$ cat src/rtl/debounce_bank.sv
// rtl/debounce_bank.sv - N-channel push-button debouncer with press/release/long/repeat pulses
// Channels share one free-running tick prescaler; each has its own synchronizer and lockout FSM.
module debounce_bank #(
    parameter int N          = 4,
    parameter int TICK_DIV   = 100_000,
    parameter int DEB_TICKS  = 1,
    parameter int LONG_TICKS = 1000,
    parameter int REP_TICKS  = 200,
    parameter int REPEAT_EN  = 1
) (
    input  logic         ck,
    input  logic         rst,
    input  logic [N-1:0] button,
    output logic [N-1:0] level,
    output logic [N-1:0] press,
    output logic [N-1:0] rel,
    output logic [N-1:0] long,
    output logic [N-1:0] rep,
    output logic         tick
);

    localparam int CNT_MAX = (LONG_TICKS >= REP_TICKS)
                           ? ((LONG_TICKS >= DEB_TICKS) ? LONG_TICKS : DEB_TICKS)
                           : ((REP_TICKS >= DEB_TICKS) ? REP_TICKS : DEB_TICKS);
    localparam int CW = $clog2(CNT_MAX + 1);
    localparam int PW = $clog2(TICK_DIV);

    localparam logic [CW-1:0] DEB_C    = CW'(DEB_TICKS);
    localparam logic [CW-1:0] LONG_C   = CW'(LONG_TICKS);
    localparam logic [CW-1:0] REP_C    = CW'(REP_TICKS);
    localparam logic [PW-1:0] PRE_LAST = PW'(TICK_DIV - 1);

    typedef enum logic [2:0] {
        IDLE     = 3'd0,
        PUSH     = 3'd1,
        HELD     = 3'd2,
        RPT      = 3'd3,
        NOT_PUSH = 3'd4
    } state_t;

    logic [PW-1:0] pre;

    always_ff @(posedge ck) begin
        if (rst) begin
            pre <= '0;
        end else if (pre == PRE_LAST) begin
            pre <= '0;
        end else begin
            pre <= pre + 1'b1;
        end
    end

    assign tick = (pre == PRE_LAST);

    for (genvar g = 0; g < N; g++) begin : g_ch
        state_t        state, state_n;
        logic [CW-1:0] cnt, cnt_n, cnt_inc;
        logic [1:0]    sync;
        logic          s;
        logic          press_n, rel_n, long_n, rep_n;
        logic          level_r, press_r, rel_r, long_r, rep_r;

        assign s       = sync[1];
        assign cnt_inc = cnt + 1'b1;

        // A falling synchronized input beats a same-cycle tick in HELD/RPT.
        always_comb begin
            state_n = state;
            cnt_n   = cnt;
            press_n = 1'b0;
            rel_n   = 1'b0;
            long_n  = 1'b0;
            rep_n   = 1'b0;
            case (state)
                IDLE: begin
                    if (s) begin
                        state_n = PUSH;
                        cnt_n   = '0;
                        press_n = 1'b1;
                    end
                end
                PUSH: begin
                    if (tick) begin
                        cnt_n = cnt_inc;
                        if (cnt_inc == DEB_C) begin
                            state_n = HELD;
                        end
                    end
                end
                HELD: begin
                    if (!s) begin
                        state_n = NOT_PUSH;
                        cnt_n   = '0;
                        rel_n   = 1'b1;
                    end else if (tick) begin
                        cnt_n = cnt_inc;
                        if (cnt_inc == LONG_C) begin
                            state_n = RPT;
                            cnt_n   = '0;
                            long_n  = 1'b1;
                        end
                    end
                end
                RPT: begin
                    if (!s) begin
                        state_n = NOT_PUSH;
                        cnt_n   = '0;
                        rel_n   = 1'b1;
                    end else if (tick) begin
                        cnt_n = cnt_inc;
                        if (cnt_inc == REP_C) begin
                            cnt_n = '0;
                            rep_n = (REPEAT_EN != 0);
                        end
                    end
                end
                NOT_PUSH: begin
                    if (tick) begin
                        cnt_n = cnt_inc;
                        if (cnt_inc == DEB_C) begin
                            state_n = IDLE;
                        end
                    end
                end
                default: begin
                    state_n = IDLE;
                    cnt_n   = '0;
                end
            endcase
        end

        always_ff @(posedge ck) begin
            if (rst) begin
                state   <= IDLE;
                cnt     <= '0;
                sync    <= '0;
                level_r <= 1'b0;
                press_r <= 1'b0;
                rel_r   <= 1'b0;
                long_r  <= 1'b0;
                rep_r   <= 1'b0;
            end else begin
                state   <= state_n;
                cnt     <= cnt_n;
                sync    <= {sync[0], button[g]};
                level_r <= (state_n == PUSH) || (state_n == HELD) || (state_n == RPT);
                press_r <= press_n;
                rel_r   <= rel_n;
                long_r  <= long_n;
                rep_r   <= rep_n;
            end
        end

        assign level[g] = level_r;
        assign press[g] = press_r;
        assign rel[g]   = rel_r;
        assign long[g]  = long_r;
        assign rep[g]   = rep_r;
    end

endmodule

$ cat config.mk
export PLATFORM = ihp-sg13g2
export DESIGN_NAME = debounce_bank
export DESIGN_NICKNAME = d
export VERILOG_FILES = /design/src/rtl/debounce_bank.sv
export SDC_FILE = /design/constraint.sdc
export NUM_CORES = 1
export LEC_CHECK = 0
export BUFFER_PORTS_ARGS = -buffer_cell sg13g2_buf_1
export CAP_MARGIN = 0
export CORE_UTILIZATION = 40
export CTS_BUF_LIST = sg13g2_buf_8
export CTS_CLUSTER_DIAMETER = 50
export DETAILED_ROUTE_END_ITERATION = 10
export GPL_TIMING_DRIVEN = 0
export PLACE_DENSITY = 0.67
export SYNTH_ARGS = -nofsm -noshare
export SYNTH_HDL_FRONTEND = slang
export SYNTH_SLANG_ARGS = --single-unit
$ cat constraint.sdc
create_clock -name ck -period 3.1 [get_ports ck]
set_input_delay 0.62 -clock ck [delete_from_list [all_inputs] [get_ports ck]]
set_output_delay 0.62 -clock ck [all_outputs]
set_load 0.01 [all_outputs]
# Word-level counts from Yosys, hierarchy flattened
# Index checks and enable logic that the tools add are counted.
dict set report totals {
  register_bits 97
  input_bits 6
  out_inout_bits 21
  elab_cells 249
}
dict set report classes {
  add_sub_neg 5
  n_eq_ne 57
  muxes 92
  bitwise_logic 21
  n_reduce_logical 41
}
# cell n
set op_table {}
lappend op_table {{2-to-1 mux 10 bit} 32}
lappend op_table {{one-hot mux 10 bit (4 select lines)} 4}
lappend op_table {{2-to-1 mux 3 bit} 36}
lappend op_table {{one-hot mux 3 bit (5 select lines)} 4}
lappend op_table {{equality test 3 x 2 -> 1 bit (second input constant)} 16}
lappend op_table {{adder 10 x 1 -> 10 bit (second input constant)} 4}
lappend op_table {{equality test 10 x 1 -> 1 bit (second input constant)} 4}
lappend op_table {{equality test 10 bit (second input constant)} 4}
lappend op_table {{equality test 10 x 8 -> 1 bit (second input constant)} 4}
lappend op_table {{OR reduction 2 bit} 17}
lappend op_table {{OR reduction 4 bit} 8}
lappend op_table {{equality test 3 x 1 -> 1 bit (second input constant)} 8}
lappend op_table {{inequality test 3 bit (second input constant)} 8}
lappend op_table {{NOT 1 bit} 21}
lappend op_table {{adder 17 x 1 -> 17 bit (second input constant)} 1}
lappend op_table {{equality test 17 bit (second input constant)} 1}
lappend op_table {{2-to-1 mux 1 bit} 16}
lappend op_table {{AND reduction 4 bit} 4}
lappend op_table {{equality test 3 bit (second input constant)} 4}
lappend op_table {{zero test 3 bit} 4}
lappend op_table {{logical OR 1 bit} 8}
lappend op_table {{inequality test 2 x 1 -> 1 bit (second input constant)} 4}
lappend op_table {{inequality test 2 bit (second input constant)} 4}

# Logic depth before layout (Yosys ltp)
# Gate-level depths: netlist (run 1).
dict set report depth {
  word_depth 9
  depth_mapped 9
  depth_no_buf 6
}

# Worst setup path after synthesis (run 1)
# Ideal clock, no wire load.
dict set report synth_path {
  path_kind {register to register}
  startpoint {register g_ch[2].cnt[0]}
  endpoint {register g_ch[2].state[0]}
  setup_time_ns 0.124
  arrival_time_ns 1.382
  required_ns 2.976
  setup_slack_ns 1.594
  path_stages_with_launch 10
  n_path_buf 3
  synth_period_minus_slack_ns 1.506
  path_cell_list {dfrbpq_1 buf_1 and3_1 buf_1 and4_1 buf_1 mux2_1 nor3_1 nor4_1 or4_1}
}
dict set report synth_via {
  elab_chain_cells 6
  elab_cells_between_ends 11
  classes_between {1 x add/sub; 2 x eq/ne; 8 x mux}
}
# item line
set synth_lines {}
lappend synth_lines {{start: declaration} 57} ;# logic [CW-1:0] cnt, cnt_n, cnt_inc;
lappend synth_lines {{start signal: assignment} 144} ;# cnt <= cnt_n;
lappend synth_lines {{adder 10 x 1 -> 10 bit (*)} 64} ;# assign cnt_inc = cnt + 1'b1;
lappend synth_lines {{equality test 10 bit} 97} ;# if (cnt_inc == LONG_C) begin
lappend synth_lines {{2-to-1 mux 3 bit} 97}
lappend synth_lines {{2-to-1 mux 3 bit} 95} ;# end else if (tick) begin
lappend synth_lines {{2-to-1 mux 3 bit} 91} ;# if (!s) begin
lappend synth_lines {{one-hot mux 3 bit (5 select lines) (*)} 74} ;# case (state)
lappend synth_lines {{end signal: assignment} 143} ;# state <= state_n;
lappend synth_lines {{end: declaration} 56} ;# state_t state, state_n;
# Mark *: on every way between the ends. The rest lies on a longest branch, timed or not.
# A chain may end at the register's enable or synchronous reset.

# Worst setup path in the final report (run 1)
dict set report layout_path {
  startpoint {register pre[9]}
  endpoint {output tick}
}
dict set report layout_via {
  elab_chain_cells 1
}
# item line
set layout_lines {}
lappend layout_lines {{start: declaration} 41} ;# logic [PW-1:0] pre;
lappend layout_lines {{start signal: assignment} 49} ;# pre <= pre + 1'b1;
lappend layout_lines {{equality test 17 bit} 53} ;# assign tick = (pre == PRE_LAST);
lappend layout_lines {{end: declaration} 19} ;# output logic tick
# Every way passes these cells.

==> impl_results.md, run 1 <==
- Status: complete, but fails checks
- Violated checks: fanout limit
- DRC viols: 0
- GPL Wtd Cong: 0.4585
- F_max: 0.4063 GHz
- Worst EP arrival: 1.84 ns
- Fin. max-slew vios: 0
- WP buf/inv: 2
- CORE AREA: 0.02470 mm²
- Seq/Total Area, Yosys: 46.41%
- Via density: 5.600
- Hold Buf Count CTS: 0
- First-pass GRT wire length: 29430 µm
- Final setup fails: 0
- Hold Crit Start: g_ch[1].sync[0]$_SDFF_PP0_
- Remaining antenna violation count after routing: 0
- Period utilization: 79.39%
- Synth Warn #: 1
- 1st-pass router iterations: 4
- Avg Inst Size Synth: 14.88 µm²
- Top delay family on crit path: simple AND/OR/NAND/NOR gates
- Maxcap violations: 0
- Critical Path, Cell by Cell: nand3_1, nor4_2, nand3_1, inv_1, buf_1
- CTS tree: built
- Dpl ws: 0.9217 ns
- PostCTS Resize Cnt: 0
- Mux contribution to synthesized area: 0.8861%
- Post-synth design cell area: 0.01024 mm²
- Critical path endpoint category: output pin
- Chip height: 195.0 µm
- Final-report hold violation count: 0
- Most frequent cells in the layout: 117 x buf_1, 97 x dfrbpq_1, 97 x tiehi
- DR iter-0 viols: 278
- Via Count: 4844
- Crit path kind: reg2out
- CP peak stage delay: 0.44 ns
- Die Width: 195.0 µm
- Most common cell after layout, fill and taps aside: buf_1
- Share of cells above drive strength 1: 3.815%
- Routed WL: 18150 µm
- Maximum vdd drop: 2.590 mV
- I/O Pins: 27
- WHS Endpoint: g_ch[1].sync[1]$_SDFF_PP0_
- FF-to-FF Start: pre[9]$_SDFF_PP0_
- Capturing point of the worst reg2reg path: g_ch[1].cnt[8]$_SDFFE_PP0P_
- Nets: 858
- Hold path cells: 1
- Port Buffers: 25
- Routed WL per cell: 20.98 µm
- Max-fanout violation count: 1
- Antenna violations before repair: 0
- Hpwl dp: 13670 µm
- H-tree levels: 4
- Slowest CP cell: nand3_1
- Cell depth of the worst flop-to-flop path: 8
- Pwr dens: 218.0 mW/mm²
- Worst slew margin: 81.79%
- Post-synthesis simple-gate area fraction: 31.93%
- Clock Tree Buf Depth: 2
- Post-route setup TNS: 0 ns
- Main combinational cell family by area after synthesis: simple AND/OR/NAND/NOR gates
- Total clock buffers created by CTS: 17
- Yosys cell types: 33
- Worst endpoint required time: 2.48 ns
- FF-to-FF setup slack: 0.92 ns
- Num tapcells: 0
- Grt total ovfl: 0
- Largest net degree at the start of global routing: 17
- P_leak: 0.8403 µW
- FF+latch count, synth: 97
- Later-pin clock latency in the skew report: 0.24 ns
- Final min period: 2.461 ns
- Crit path top cell by count: nand3_1
- Clock sinks: 97
- Root Driver: buf_8
- CTS clk-pin slew, worst paths: 0.03 ns
- Clk_skew: 0.005870 ns
- Crit-path max FO: 6
- Number of global-route vias before repair: 4712
- Fin worst setup slack: 0.6388 ns
- Worst path depth: 5
- Initial core utilization: 41.46%
- Actual slew at the worst max-slew pin: 0.4566 ns
- Post-CTS Setup Bufs: 0
- DIE AREA: 0.03802 mm²
- Area Overhead vs Synth: 14.99%
- Min-delay worst type: reg2reg
- RSZ-0062 raised after global routing: false
- XOR/XNOR share of the synthesized area: 2.835%
- Critical path startpoint category: flip-flop
- # diodes: 0
- Post-synthesis compound-gate area fraction: 10.35%
- Std-Cell Rows: 41
- Overall routing resource usage: 6.622%
- Final instance area: 0.01177 mm²
- DP Area: 0.01129 mm²
- FILL cells: 1523
- Gate Count Post-Synth: 688
[power by group]
group          internal, µW  total [µW]  switching (µW)
registers              1710        1710            4.00
clock network           414         746             331
logic                  36.2         108            71.5
[kinds of logic after synthesis]
logic type      Yosys count
flops                    97
mux                       5
compound gates          103
other cells               1
simple gates            358
xor+xnor                 20
buf+inv                 104
[worst reg2reg max path, delay by kind of cell (launching register included)]
family	cells	stage delay, ns
AND/OR/NAND/NOR	3	1.01
buffers and inverters	2	0.30
flip-flops	1	0.21
AO/OA/AOI/OAI	3	0.53
[worst max-delay path by stage]
stage | end | from | slack, ns
6_report | tick | pre[9]$_SDFF_PP0_ | 0.64
5_1_grt | tick | pre[9]$_SDFF_PP0_ | 0.46
4_1_cts | tick | pre[9]$_SDFF_PP0_ | 0.64
3_5_place_dp | tick | pre[9]$_SDFF_PP0_ | 0.92
3_3_place_gp | tick | pre[9]$_SDFF_PP0_ | 0.93
2_1_floorplan | g_ch[2].state[0]$_SDFF_PP0_ | g_ch[2].cnt[0]$_SDFFE_PP0P_ | 1.59
[stage by stage]
stage               hold WS [ns]  utilization, %  instances  total power [µW]
global route              0.2652           47.67        865              2654
floorplan                 0.2464               -        784              1805
CTS                       0.2556           47.67        865              2585
global placement          0.2481           45.01        809              1830
finish                    0.2558           47.67        865              2567
detailed placement        0.2497           45.72        833              1837
[synthesized netlist by cell type, drive strengths merged]
master | n | area, µm²
a21o | 18 | 228.6
a21oi | 41 | 377.4
a221oi | 6 | 87.09
a22oi | 12 | 130.2
and2 | 17 | 154.2
and3 | 9 | 114.3
and4 | 6 | 87.09
buf | 79 | 633.2
dfrbpq | 97 | 4752
inv | 25 | 136.1
mux2 | 5 | 90.72
nand2 | 55 | 399.2
nand2b | 24 | 223.2
nand3 | 49 | 444.5
nand3b | 9 | 114.3
nand4 | 27 | 293.9
nor2 | 69 | 500.8
nor2b | 29 | 263.1
nor3 | 28 | 254.0
nor4 | 18 | 228.6
o21ai | 26 | 235.9
or2 | 12 | 108.9
or3 | 2 | 25.40
or4 | 4 | 58.06
tiehi | 1 | 7.258
xnor2 | 11 | 159.7
xor2 | 9 | 130.6
[state kept, by name (all words and copies together), names as in the netlist]
register	flops
g_ch.level_r	4
g_ch.long_r	4
g_ch.state	12
g_ch.cnt	40
g_ch.press_r	4
pre	17
g_ch.rep_r	4
g_ch.rel_r	4
g_ch.sync	8
[layout make-up]
cell class / count / area [µm²] / share of cell area (%)
Sequential cell: 97 / 4752 / 40.36
Multi-Input combinational cell: 486 / 4710 / 40.01
Tie cell: 97 / 704.0 / 5.979
Buffer: 79 / 633.2 / 5.378
Clock buffer: 17 / 401.0 / 3.406
Timing Repair Buffer: 49 / 355.6 / 3.021
Inverter: 25 / 136.1 / 1.156
Clock inverter: 15 / 81.65 / 0.6935
[metal layers]
layer	global-route usage, %	vias to the layer above	routed length [µm]
Metal1	-	2666	-
Metal2	17.27	2105	9980
Metal3	9.971	73	7637
Metal4	0.06931	0	530
Metal5	0	-	0
(Power assumes the default switching activity.)
==> run 2, diff against run 1 <==
clock period = 2.4 ns   (was 3.1 ns; I/O delays follow)
==> run 2 against run 1 <==
  * The run still ends with fanout limit unresolved
  * Combinational power is 29% higher
  * Global-route usage stayed put
  * Core utilization is 0.088 points higher
  * First-iteration DRC count is 0.72% lower
  * Largest power group unchanged
  * Non-clock buffer count is 2 higher
==> impl_results.md, run 2 (synthesis results as in run 1) <==
- Status: complete, but fails checks
- Violated checks: fanout limit
- Initial core utilization: 41.46% (unchanged)
- Area Overhead vs Synth: 15.20%
- Switching part of the total: 15.81% (-0.024 points)
- CTS tree: built
- Hold slack: 0.2556 ns (-0.0002100 ns)
- Clock Tree Buf Depth: 2 (unchanged)
- DRC viols: 0 (unchanged)
- H-tree levels: 4 (unchanged)
- Largest Register: g_ch.cnt
- Die Width: 195.0 µm (unchanged)
- Pwr dens: 281.0 mW/mm² (+29%)
- F_max: 0.4797 GHz
- Number of global-route vias before repair: 4712 (unchanged)
- Maximum vdd drop: 3.341 mV (+29%)
- Clock sinks: 97 (unchanged)
- FF-to-FF Start: pre[9]$_SDFF_PP0_
- CP Launch Point: pre[9]$_SDFF_PP0_
- Post-route setup TNS: 0 ns (unchanged)
- Chip height: 195.0 µm (unchanged)
- GPL Wtd Cong: 0.4585 (unchanged)
- Max-fanout violation count: 1 (unchanged)
- Via density: 5.595 (about the same)
- Worst slew margin: 82.23% (+0.44 points)
- Fin worst setup slack: 0.3152 ns (-0.3236 ns)
- Hpwl dp: 13670 µm (unchanged)
- Actual slew at the worst max-slew pin: 0.4456 ns (-0.01095 ns)
- Final setup fails: 0 (unchanged)
- First-pass GRT wire length: 29430 µm (unchanged)
- Reg power frac: 66.8% (about the same)
- Port Buffers: 25 (unchanged)
- 1st-pass router iterations: 4 (unchanged)
- Dpl ws: 0.2772 ns (-0.6446 ns)
- FF-to-FF setup slack: 0.32 ns (-0.60 ns)
- CTS clk-pin slew, worst paths: 0.03 ns (about the same)
- Worst endpoint required time: 2.52 ns (+0.04 ns)
- I/O Pins: 27 (unchanged)
- RSZ-0062 raised after global routing: false
- Clock share of power: 29.0% (about the same)
- Crit-path max FO: 8 (+2)
- Maxcap violations: 0 (unchanged)
- Largest net degree at the start of global routing: 17 (unchanged)
- Combinational Power Share: 4.2% (about the same)
- Cell depth of the worst flop-to-flop path: 10 (+2)
- PostCTS Resize Cnt: 0 (unchanged)
- Antenna violations before repair: 0 (unchanged)
- Critical path endpoint category: flip-flop
- Std-Cell Rows: 41 (unchanged)
- Crit path kind: reg2reg
- # diodes: 0 (unchanged)
- Min-delay worst type: reg2reg
- Final-report hold violation count: 0 (unchanged)
- CORE AREA: 0.02470 mm² (unchanged)
- Overall routing resource usage: 6.622% (unchanged)
- Most common cell after layout, fill and taps aside: buf_1
- Final min period: 2.085 ns
- DIE AREA: 0.03802 mm² (unchanged)
- P_leak: 0.8395 µW (about the same)
- Nets: 860 (+0.23%)
- Critical path startpoint category: flip-flop
- Most frequent cells in the layout: 118 x buf_1, 97 x dfrbpq_1, 97 x tiehi
- Grt total ovfl: 0 (unchanged)
- Largest register FFs: 40 (unchanged)
- Period utilization: 86.87%
- Total clock buffers created by CTS: 17 (unchanged)
- Fin. max-slew vios: 0 (unchanged)
- Share of cells above drive strength 1: 3.922% (+0.11 points)
- DR iter-0 viols: 276 (-0.72%)
- Remaining antenna violation count after routing: 0 (unchanged)
- Capturing point of the worst reg2reg path: pre[14]$_SDFF_PP0_
- Worst EP arrival: 2.20 ns (+0.36 ns)
- Sw power: 524.2 µW (+29%)
- CP endpoint: pre[14]$_SDFF_PP0_
- Later-pin clock latency in the skew report: 0.24 ns (about the same)
- Internal Power: 2790 µW (+29%)
- Routed WL: 18150 µm (about the same)
- Routed WL per cell: 20.94 µm (-0.21%)
- Clk_skew: 0.005675 ns (-0.0001947 ns)
- Root Driver: buf_8
- Top flop regs: g_ch.cnt (40), pre (17), g_ch.state (12)
- Num tapcells: 0 (unchanged)
- Via Count: 4851 (+0.14%)
==> run 2: layout make-up <==
type	count	area, µm²
clock buffer	17	401.0
multi-input combinational	486	4710
timing repair buffer	51	377.4
inverter	25	136.1
sequential	97	4752
tie	97	704.0
buffer	79	633.2
fill	1520	12900
clock inverter	15	81.65
==> run 2: per-stage QoR <==
stage	total power [µW]	utilization, %	cells	instance area, µm²
CTS	3339	47.67	865	11770
global route	3428	47.76	867	11800
floorplan	2332	-	784	10940
detailed placement	2373	45.72	833	11290
finish	3315	47.76	867	11800
global placement	2363	45.01	809	11120
==> run 2: worst max-delay path, stage by stage, from the launching register on <==
cell and delay, ns:
dfrbpq_1 0.21, nand3_1 0.17, nor4_2 0.39, nand3_1 0.15, buf_2 0.17, buf_4 0.12
buf_1 0.20, nand2_1 0.19, buf_2 0.12, buf_1 0.16, nor2_1 0.07
==> run 2: worst min path at each step <==
stage | startpoint | to | cells past startpoint
global placement | g_ch[0].sync[0]$_SDFF_PP0_ | g_ch[0].sync[1]$_SDFF_PP0_ | 1
detailed placement | g_ch[1].sync[0]$_SDFF_PP0_ | g_ch[1].sync[1]$_SDFF_PP0_ | 1
floorplan | g_ch[0].sync[0]$_SDFF_PP0_ | g_ch[0].sync[1]$_SDFF_PP0_ | 1
finish | g_ch[1].sync[0]$_SDFF_PP0_ | g_ch[1].sync[1]$_SDFF_PP0_ | 1
global route | g_ch[3].sync[0]$_SDFF_PP0_ | g_ch[3].sync[1]$_SDFF_PP0_ | 1
CTS | g_ch[3].sync[0]$_SDFF_PP0_ | g_ch[3].sync[1]$_SDFF_PP0_ | 1
==> run 2: per-layer routing <==
layer | vias up | global-route usage (%) | wire length, µm
Metal1 | 2669 | - | -
Metal2 | 2098 | 17.27 | 9941
Metal3 | 84 | 9.971 | 7658
Metal4 | 0 | 0.06931 | 553
Metal5 | - | 0 | 0
==> run 2: timing repair <==
item | in CTS | in global routing
setup endpoints to repair | 0 | 1
setup buffers | 0 | 2
hold buffers | 0 | 0
==> run 2: power groups by stage <==
stage | combinational, µW | clock [µW] | sequential (µW)
2_1_floorplan | 98.2 | 0 | 2230
3_3_place_gp | 128 | 0 | 2230
3_5_place_dp | 138 | 0 | 2240
4_1_cts | 138 | 989 | 2210
6_report | 139 | 963 | 2210
5_1_grt | 158 | 1060 | 2210
==> run 3, diff against run 2 <==
BUFFER_PORTS_ARGS = default   (was -buffer_cell sg13g2_buf_1)
DONT_BUFFER_PORTS = 1   (was default)
PLACE_DENSITY = 0.66   (was 0.67)
==> run 3 against run 2 <==
  * The run still ends with fanout limit unresolved
  * Hold slack improved by 0.0012 ns
  * Critical path depth shrank 6
  * Register-to-register slack hardly changed
  * Cell area shrank 1.7%
  * Combinational power hardly changed
  * First-iteration DRC count decreased by 18%
  * Core utilization down 0.82 points
  * Wire length down 0.73%
  * Critical endpoint is now tick
==> impl_results.md, run 3 (synthesis results as in run 1) <==
- CTS clk-pin slew, worst paths: 0.03 ns (about the same)
- Std-Cell Rows: 41 (unchanged)
- Crit-path max FO: 6 (-2)
- Later-pin clock latency in the skew report: 0.24 ns (about the same)
- Critical path startpoint category: flip-flop
- Min-delay worst type: reg2reg
- DR iter-0 viols: 226 (-18%)
- Maxcap violations: 0 (unchanged)
- Cell depth of the worst flop-to-flop path: 8 (-2)
- Hold path cells: 1 (unchanged)
- Number of global-route vias before repair: 4757 (+0.96%)
- CP Launch Point: pre[9]$_SDFF_PP0_
- Final core area utilization: 46.94% (-0.82 points)
- F_max: 0.4728 GHz (-1.4%)
- Worst EP arrival: 1.64 ns (-0.56 ns)
- Routed WL: 18020 µm (-0.73%)
- Capturing point of the worst reg2reg path: g_ch[1].cnt[1]$_SDFFE_PP0P_
- 1st-pass router iterations: 4 (unchanged)
- WL Metal4: 762 µm (+38%)
- Post-CTS Setup Bufs: 0 (unchanged)
- Num tapcells: 0 (unchanged)
- Die Width: 195.0 µm (unchanged)
- Nets: 833 (-3.1%)
- Actual slew at the worst max-slew pin: 0.4165 ns (-0.02915 ns)
- Largest Register: g_ch.cnt
- Overall routing resource usage: 6.645% (+0.023 points)
- Most frequent cells in the layout: 97 x dfrbpq_1, 97 x tiehi, 92 x buf_1
- Maximum vdd drop: 4.315 mV (+29%)
- Via density: 5.746 (+2.7%)
- WHS Endpoint: g_ch[3].sync[1]$_SDFF_PP0_
- Period utilization: 88.13% (+1.3 points)
- Pwr dens: 285.7 mW/mm² (+1.7%)
- Port Buffers: 0 (-100%)
- FF-to-FF Start: pre[9]$_SDFF_PP0_
- # diodes: 0 (unchanged)
- DRC viols: 0 (unchanged)
- Antenna violations before repair: 0 (unchanged)
- Crit path kind: reg2out
- RSZ-0062 raised after global routing: false
- First-pass GRT wire length: 29840 µm (+1.4%)
- WL Metal2: 9545 µm (-4.0%)
- Top flop regs: g_ch.cnt (40), pre (17), g_ch.state (12)
- Grt total ovfl: 0 (unchanged)
- Max-fanout violation count: 1 (unchanged)
- P_leak: 0.8548 µW (+1.8%)
- Largest net degree at the start of global routing: 17 (unchanged)
- Final min period: 2.115 ns (+0.03026 ns)
- Clock sinks: 97 (unchanged)
- Via Count: 4827 (-0.49%)
- Initial core utilization: 41.46% (unchanged)
- DIE AREA: 0.03802 mm² (unchanged)
- FILL cells: 1511 (-0.59%)
- DR WL Metal3: 7711 µm (+0.69%)
- I/O Pins: 27 (unchanged)
- Violated checks: fanout limit
- Routed WL per cell: 21.45 µm (+2.5%)
- Root Driver: buf_8
- FF-to-FF setup slack: 0.33 ns (about the same)
- Share of cells above drive strength 1: 3.929% (+0.0070 points)
- PostCTS Resize Cnt: 0 (unchanged)
- Fin. max-slew vios: 0 (unchanged)
- Worst slew margin: 83.39% (+1.2 points)
- Total clock buffers created by CTS: 17 (unchanged)
- Clk_skew: 0.004340 ns (-0.001335 ns)
- Hpwl dp: 13480 µm (-1.4%)
- Critical path endpoint category: output pin
- Uppermost layer routed: Metal4
- Area Overhead vs Synth: 13.22%
- Remaining antenna violation count after routing: 0 (unchanged)
- CORE AREA: 0.02470 mm² (unchanged)
- GPL Wtd Cong: 0.4564 (-0.46%)
- Worst endpoint required time: 1.92 ns (-0.60 ns)
- Final setup fails: 0 (unchanged)
- Hold Buf Count CTS: 0 (unchanged)
- Clock Tree Buf Depth: 2 (unchanged)
- Status: complete, but fails checks
- CTS tree: built
- Post-route setup TNS: 0 ns (unchanged)
- Hold Crit Start: g_ch[3].sync[0]$_SDFF_PP0_
- Chip height: 195.0 µm (unchanged)
- Final-report hold violation count: 0 (unchanged)
- Largest register FFs: 40 (unchanged)
- H-tree levels: 4 (unchanged)
run 3: final cells by class:
cell class	instances	area (µm²)	area share (%)
Clock inverter	15	81.65	0.7043
Timing Repair Buffer	24	174.2	1.503
Tie cell	97	704.0	6.073
Buffer	79	633.2	5.463
Inverter	25	136.1	1.174
Multi-Input combinational cell	486	4710	40.63
Sequential cell	97	4752	40.99
Clock buffer	17	401.0	3.459
run 3: worst max-delay path by stage:
stage | to | slack [ns]
after CTS | tick | 0.24
after floorplan | g_ch[2].state[0]$_SDFF_PP0_ | 0.89
after global routing | tick | 0.11
after global placement | tick | 0.55
after detailed placement | pre[14]$_SDFF_PP0_ | 0.32
final | tick | 0.28
run 3: layer usage:
layer	vias to the layer above	GRT usage, %
Metal5	-	0
Metal4	0	0.1155
Metal3	89	10.04
Metal2	2130	17.23
Metal1	2608	-
run 3: power breakdown:
| group | switching (µW) | internal [µW] | total, µW |
|---|---|---|---|
| clock | 427 | 536 | 964 |
| combinational | 91.7 | 44.3 | 136 |
| sequential | 5.04 | 2210 | 2210 |
run 3: worst max-delay path, stage by stage, from the launching register on:
cell	delay, ns
dfrbpq_1	0.21
nand3_1	0.17
nor4_2	0.36
nand3_1	0.40
inv_1	0.26
run 3: metrics by stage:
step	power (µW)	instances	hold WS (ns)	setup WS, ns	instance area [µm²]
after CTS	3344	840	0.2595	0.2432	11590
after detailed placement	2370	808	0.2508	0.3181	11110
after global routing	3427	840	0.2676	0.1092	11590
after floorplan	2332	784	0.2464	0.8943	10940
after global placement	2361	784	0.2489	0.5467	10940
final	3312	840	0.2568	0.2850	11590
